[config.mk]
export PLATFORM = ihp-sg13g2
export DESIGN_NAME = produttore
export DESIGN_NICKNAME = d
export VERILOG_FILES = /design/src/rtl/produttore.sv
export SDC_FILE = /design/constraint.sdc
export NUM_CORES = 1
export LEC_CHECK = 0
export BUFFER_PORTS_ARGS = -buffer_cell sg13g2_buf_2
export CORE_ASPECT_RATIO = 2
export CORE_MARGIN = 25
export CORE_UTILIZATION = 50
export DETAILED_ROUTE_END_ITERATION = 10
export GPL_ROUTABILITY_DRIVEN = 0
export PLACE_DENSITY_LB_ADDON = 0.1
export SYNTH_ARGS = -nofsm -noshare
export SYNTH_HDL_FRONTEND = slang
export SYNTH_SLANG_ARGS = --single-unit
[constraint.sdc]
create_clock -name clock -period 1.3 [get_ports clock]
set_input_delay 0.13 -clock clock [delete_from_list [all_inputs] [get_ports clock]]
set_output_delay 0.13 -clock clock [all_outputs]
set_load 0.05 [all_outputs]
[src/rtl/produttore.sv]
// produttore: producer stage for the dav_/rfd byte link.
// Accepts nonzero bytes through a valid/ready port into a small FIFO and
// hands them to the consumer one at a time. Zero bytes are dropped and
// counted, since the consumer cannot count down from zero.
module produttore #(
    parameter int unsigned DEPTH = 4
) (
    input  logic                     clock,
    input  logic                     reset,
    input  logic                     src_valid,
    input  logic [7:0]               src_data,
    output logic                     src_ready,
    input  logic                     rfd,
    output logic                     dav_,
    output logic [7:0]               numero,
    output logic [$clog2(DEPTH):0]   level,
    output logic [7:0]               drop_cnt
);

    localparam int unsigned AW = $clog2(DEPTH);
    localparam int unsigned LW = AW + 1;

    // Handshake states: idle, value offered, waiting for rfd to return high
    localparam logic [1:0] S0 = 2'd0;
    localparam logic [1:0] S1 = 2'd1;
    localparam logic [1:0] S2 = 2'd2;

    logic [7:0]    mem [DEPTH];
    logic [AW-1:0] wr_ptr;
    logic [AW-1:0] rd_ptr;
    logic [1:0]    state;
    logic          push;
    logic          pop;
    logic          drop;
    logic          offer;

    // Ready looks only at the current level, so a full FIFO refuses a push
    // even on an edge where it also pops.
    assign src_ready = (level != LW'(DEPTH));
    assign push      = src_valid & src_ready & (src_data != 8'd0);
    assign drop      = src_valid & src_ready & (src_data == 8'd0);
    assign offer     = (state == S0) & (level != '0) & rfd;
    assign pop       = (state == S1) & ~rfd;

    // FIFO storage; contents need no reset because the pointers define validity
    always_ff @(posedge clock) begin
        if (push) begin
            mem[wr_ptr] <= src_data;
        end
    end

    // Pointers and occupancy; DEPTH is a power of two so pointers wrap for free
    always_ff @(posedge clock or posedge reset) begin
        if (reset) begin
            wr_ptr <= '0;
            rd_ptr <= '0;
            level  <= '0;
        end else begin
            if (push) begin
                wr_ptr <= wr_ptr + AW'(1);
            end
            if (pop) begin
                rd_ptr <= rd_ptr + AW'(1);
            end
            case ({push, pop})
                2'b10:   level <= level + LW'(1);
                2'b01:   level <= level - LW'(1);
                default: level <= level;
            endcase
        end
    end

    // Saturating count of discarded zero values
    always_ff @(posedge clock or posedge reset) begin
        if (reset) begin
            drop_cnt <= 8'd0;
        end else if (drop && (drop_cnt != 8'hff)) begin
            drop_cnt <= drop_cnt + 8'd1;
        end
    end

    // Handshake FSM; numero is loaded only when a new value is offered
    always_ff @(posedge clock or posedge reset) begin
        if (reset) begin
            state  <= S0;
            dav_   <= 1'b1;
            numero <= 8'd0;
        end else begin
            case (state)
                S0: begin
                    if (offer) begin
                        numero <= mem[rd_ptr];
                        dav_   <= 1'b0;
                        state  <= S1;
                    end
                end
                S1: begin
                    if (!rfd) begin
                        dav_  <= 1'b1;
                        state <= S2;
                    end
                end
                S2: begin
                    // Wait for rfd high so the consumer never sees a stale offer
                    if (rfd) begin
                        state <= S0;
                    end
                end
                default: begin
                    dav_  <= 1'b1;
                    state <= S0;
                end
            endcase
        end
    end

endmodule

; After elaboration in Yosys (flattened, before gate mapping)
; Memory sizes are Yosys's and may differ from the RTL's. A register that Yosys moved wholly into a read port is not among the register bits.
; Index checks and enable logic that the tools add are counted.
[word_totals]
regBits = 18
ramBits = 32
input_bits = 12
out_inout_bits = 21
wordCells = 48
n_memories = 1
[op_classes]
n_addsub = 5
n_eq_ne = 9
n_mux = 10
bitwise = 8
reduce_logical = 9
[mem_list]
columns = name, depth, width, read_ports, rd_clocked_by_memory_dff, wr, line_no
row1 = mem, 4, 8, 1, 1, 1, 28  ; logic [7:0] mem [DEPTH];
[ops]
columns = cell, count
row1 = 8-bit by 1-bit adder with 8-bit output (second input constant), 1
row2 = 8-bit logical NOT, 1
row3 = 8-bit != test (second input constant), 1
row4 = 8-bit nonzero test, 1
row5 = 1-bit bitwise AND, 6
row6 = 2-bit 2-to-1 mux, 3
row7 = 2-bit != test (second input constant), 3
row8 = 2-bit one-hot mux with 3 select lines, 1
row9 = 3-bit one-hot mux with 2 select lines, 1
row10 = 3-bit AND reduction, 2
row11 = 2-bit by 1-bit adder with 2-bit output (second input constant), 2
row12 = 2-bit by 1-bit == test with 1-bit output (second input constant), 2
row13 = 2-bit == test (second input constant), 2
row14 = 1-bit 2-to-1 mux, 4
row15 = 3-bit by 1-bit adder with 3-bit output (second input constant), 1
row16 = 3-bit != test (second input constant), 1
row17 = 1-bit one-hot mux with 3 select lines, 1
row18 = 3-bit nonzero test, 1
row19 = 3-bit by 1-bit subtractor with 3-bit output (second input constant), 1
row20 = 2-bit logical NOT, 1
row21 = 1-bit inverter, 2
row22 = 2-bit AND reduction, 1
row23 = 2-bit nonzero test, 1
row24 = 1-bit logical AND, 1

; Depth between registers and ports, before layout
[depth]
word_depth = 5
ltp_mapped = 6
ltp_nobuf = 4

; Worst setup path after synthesis
; Ideal clock, no wire load.
[synth_path]
path_kind = register to register
start = register level[0]
end = memory mem[1][0]
arrival_ns = 1.121
path_slack_ns = 0.061
stages_incl_launch_ff = 7
n_path_buf = 2
synth_period_minus_slack_ns = 1.239
cell_sequence = dfrbpq_1 nor2_1 a221oi_1 buf_4 nand3b_1 buf_8 mux2_1
[synth_between]
elab_chain_cells = 5
[synth_lines]
columns = item, line_no
row1 = "start, declared", 16  ; output logic [$clog2(DEPTH):0] level,
row2 = "start signal, assigned", 66  ; 2'b10: level <= level + LW'(1);
row3 = "start signal, assigned", 67  ; 2'b01: level <= level - LW'(1);
row4 = "start signal, assigned", 68  ; default: level <= level;
row5 = 3-bit != test, 39  ; assign src_ready = (level != LW'(DEPTH));
row6 = 1-bit bitwise AND (2 in series), 40  ; assign push = src_valid & src_ready & (src_data != 8'd0);
row7 = 1-bit 2-to-1 mux, 47  ; if (push) begin
row8 = 1-bit 2-to-1 mux (not written as such), 48  ; mem[wr_ptr] <= src_data;
row9 = "end, declared", 28
; No other way between the ends.

; Final worst setup path
[layout_path]
start = register level[0]
end = register level[1]
[layout_between]
elab_chain_cells = 5
word_cells_on_any_way = 9
classes_between = add/sub (2) / eq/ne (3) / mux (1) / bitwise (2) / reduce/logical (1)
[layout_lines]
columns = item, line_no
row1 = 3-bit != test, 39
row2 = 1-bit bitwise AND (2 in series), 40
row3 = 2-bit by 1-bit == test with 1-bit output or 2-bit == test (tied branches), 65  ; case ({push, pop})
row4 = 3-bit one-hot mux with 2 select lines or 2-bit nonzero test (tied branches), -
; Several ways; a longest one is shown, not always the timed one.
; A chain may end at the register's enable or synchronous reset.

==> impl_metrics.csv <==
group,metric,value,unit
setup_path,timing.rr.end,"level[1]",
global_routing,grt_pass1_vias,1863,
power,peakVddDrop,0.00910,V
setup_path,r2r_setup_slack,0.14,ns
synthesis,yosys_warnings,1,
clocking,cts_hold_buf,1,
floorplan,die_w,119,um
floorplan,io_pins,33,
worst_hold_path,worstHoldPathCells,2,
power,power_frac_seq,52.7,%
clocking,clockBufferDepth,2,
timing,min_period_over_period,89.3,%
timing,skew,0.00270,ns
power,internal_power,5.50,mW
timing,period_needed,1.16,ns
status,failed_checks,"fanout limit",
routing,wl,7.88,mm
timing,slew_viol_final,0,
clocking,clock_latency,0.33,ns
global_routing,grt_max_degree,17,
clocking,cts_sinks,58,
floorplan,nWellTaps,0,
cells_and_area,antenna_cells,0,
timing,drv_fanout,1,
global_routing,grt.total_usage,5.37,%
routing,wl_per_cell,26.9,um
power,p_sw_share,23.5,%
setup_path,rr_worst_depth,5,
routing,vias,1702,
setup_path,path_class,"register to register",
synthesis,ys_seq_area_share,59.2,%
floorplan,initial_core_util,51.4,%
timing,rsz0062_at_grt,"false",
clocking,htreeDepth,4,
placement,dp_hpwl,5.87,mm
cells_and_area,final_common_cell,"dfrbpq_1",
placement,portBuffers,32,
floorplan,core,9340,um2
timing,fin_tns_setup,0,ns
routing,vias_per_cell,5.81,
routing,drc,0,
routing,drt_pass1_iterations,4,
setup_path,end_kind,"register",
clocking,clkTransAtPathRegs,0.03,ns
cells_and_area,layout_common_cells,"58 x dfrbpq_1, 46 x mux2_1, 34 x buf_2",
power,power_density,1220,nW/um2
cells_and_area,fin_area,5880,um2
setup_path,cp.arrival,1.37,ns
cells_and_area,multi_input_area,1800,um2
setup_path,critical_path.max_fanout,6,
floorplan,die_h,189,um
worst_hold_path,min_to,"mem[2][7]",
power,share_clk_of_total_power,20.2,%
floorplan,rows,36,
cells_and_area,areaGrowthSynthToFinish,22.6,%
cells_and_area,drive_gt1_share,20.8,%
status,status,"finished with violations",
cells_and_area,ff_latch_area,2840,um2
timing,worst_slew_pin_slew,0.322,ns
worst_hold_path,min_path_type,"primary input to register",
synthesis,synth_cell_types,29,
power,power.total,7.19,mW
worst_hold_path,worstHoldStart,"src_data[7]",
global_routing,antenna_found_initial,0,
cells_and_area,post-route-util,63.0,%
placement,placed_cell_area,5440,um2
clocking,cts_resized,0,
floorplan,dieArea,22500,um2
synthesis,synth.cell_area,4800,um2
clocking,cts_root_buf,"buf_4",
synthesis,avgSynthCellArea,25.0,um2
power,cellLeakagePower,255,nW
routing,drt-initial-drc-count,81,
setup_path,required,1.51,ns
power,switchingPower,1.69,mW
run,max_cap_violations,0,
timing,slew_headroom,87.2,%
placement,dp_slack,-0.00681,ns
timing,worst_slack,0.140,ns
setup_path,r2r-start,"level[0]",
timing,final_hold_viol_count,0,
timing,fmax,0.862,GHz
setup_path,worstSetupStartpointType,"register",
global_routing,grt_pass1_wl,12.7,mm
routing,ant_nets,0,
clocking,tritoncts,"done",
global_routing,grt_overflow_total,0,
synthesis,ys_ff_latch,58,
cells_and_area,nFillCells,465,
power,comb_power_share,27.1,%
clocking,cts_setup_buffers,0,
synthesis,syn_inst,192,
synthesis,ys.flop_type,"dfrbpq_1",
timing,setup-violations-final,0,
clocking,numCtsBuffers,17,
cells_and_area,fin_nets,301,
## flip-flops by register name (all words and copies together) (netlist names)
register / count
rd_ptr: 2
dav_: 1
state: 2
drop_cnt: 8
wr_ptr: 2
mem: 32
numero: 8
level: 3
## through the flow
stage	std cells	hold WS (ns)
floorplan	223	0.183
global placement	269	0.298
detailed placement	269	0.300
CTS	293	0.0108
global route	293	0.00196
finish	293	0.0270
## Yosys cell counts (3+ instances only)
| cell type | count | area [um2] |
|---|---|---|
| a21oi_1 | 5 | 45.4 |
| and2_1 | 3 | 27.2 |
| buf_8 | 3 | 70.8 |
| dfrbpq_1 | 58 | 2840 |
| inv_1 | 8 | 43.5 |
| mux2_1 | 46 | 835 |
| mux2_2 | 3 | 59.9 |
| mux4_1 | 8 | 305 |
| nand2_1 | 11 | 79.8 |
| nand2b_1 | 3 | 27.2 |
| nand3_1 | 8 | 72.6 |
| nand3b_1 | 3 | 38.1 |
| nand4_1 | 3 | 32.7 |
| nor2_1 | 3 | 21.8 |
| o21ai_1 | 7 | 63.5 |
| xnor2_1 | 4 | 58.1 |
## worst max-delay path: stages, from the launching register on
cell	delay [ns]
dfrbpq_1	0.18
nor2_1	0.06
a221oi_1	0.29
buf_1	0.22
mux2_2	0.21
xnor2_1	0.09
## worst max-delay path by stage
stage,startpoint,endpoint,slack (ns),cells past startpoint
floorplan,level[0],mem[1][0],0.06,6
global placement,src_data[0],level[2],0.03,7
detailed placement,src_data[3],level[1],-0.007,7
CTS,level[0],level[1],0.13,5
global route,level[0],level[2],0.05,5
finish,level[0],level[1],0.14,5
## cell type report
class / count / share of cell area [%]
clock buffers: 17 / 6.66
repair buffers: 54 / 9.25
tie cells: 32 / 3.95
flip-flops and latches: 58 / 48.3
clock inverters: 6 / 0.555
inverters: 8 / 0.740
multi-input cells: 118 / 30.6
## routing by layer
metal | GRT usage (%) | wire, um | up-vias
Metal2 | 13.8 | 4520 | 776
Metal3 | 8.27 | 3310 | 13
Metal4 | 0 | 42 | 0
Metal5 | 0 | 0 | -
Metal1 | - | - | 913
## power by group through the flow
stage	combinational (mW)	clock, mW	sequential (mW)
6_report	1.95	1.45	3.79
5_1_grt	2.09	1.56	3.86
4_1_cts	1.97	1.48	3.80
3_5_place_dp	1.97	0	3.82
3_3_place_gp	1.95	0	3.82
2_1_floorplan	1.27	0	3.98
## cell families after synthesis
family	Yosys count	share of synthesized area (%)
flops	58	59.2
mux	57	25.0
simple gates	42	8.09
buf+inv	15	3.18
compound gates	13	2.57
xor+xnor	6	1.81
other cells	1	0.151
Note: power is estimated with default switching activity, not from simulation.
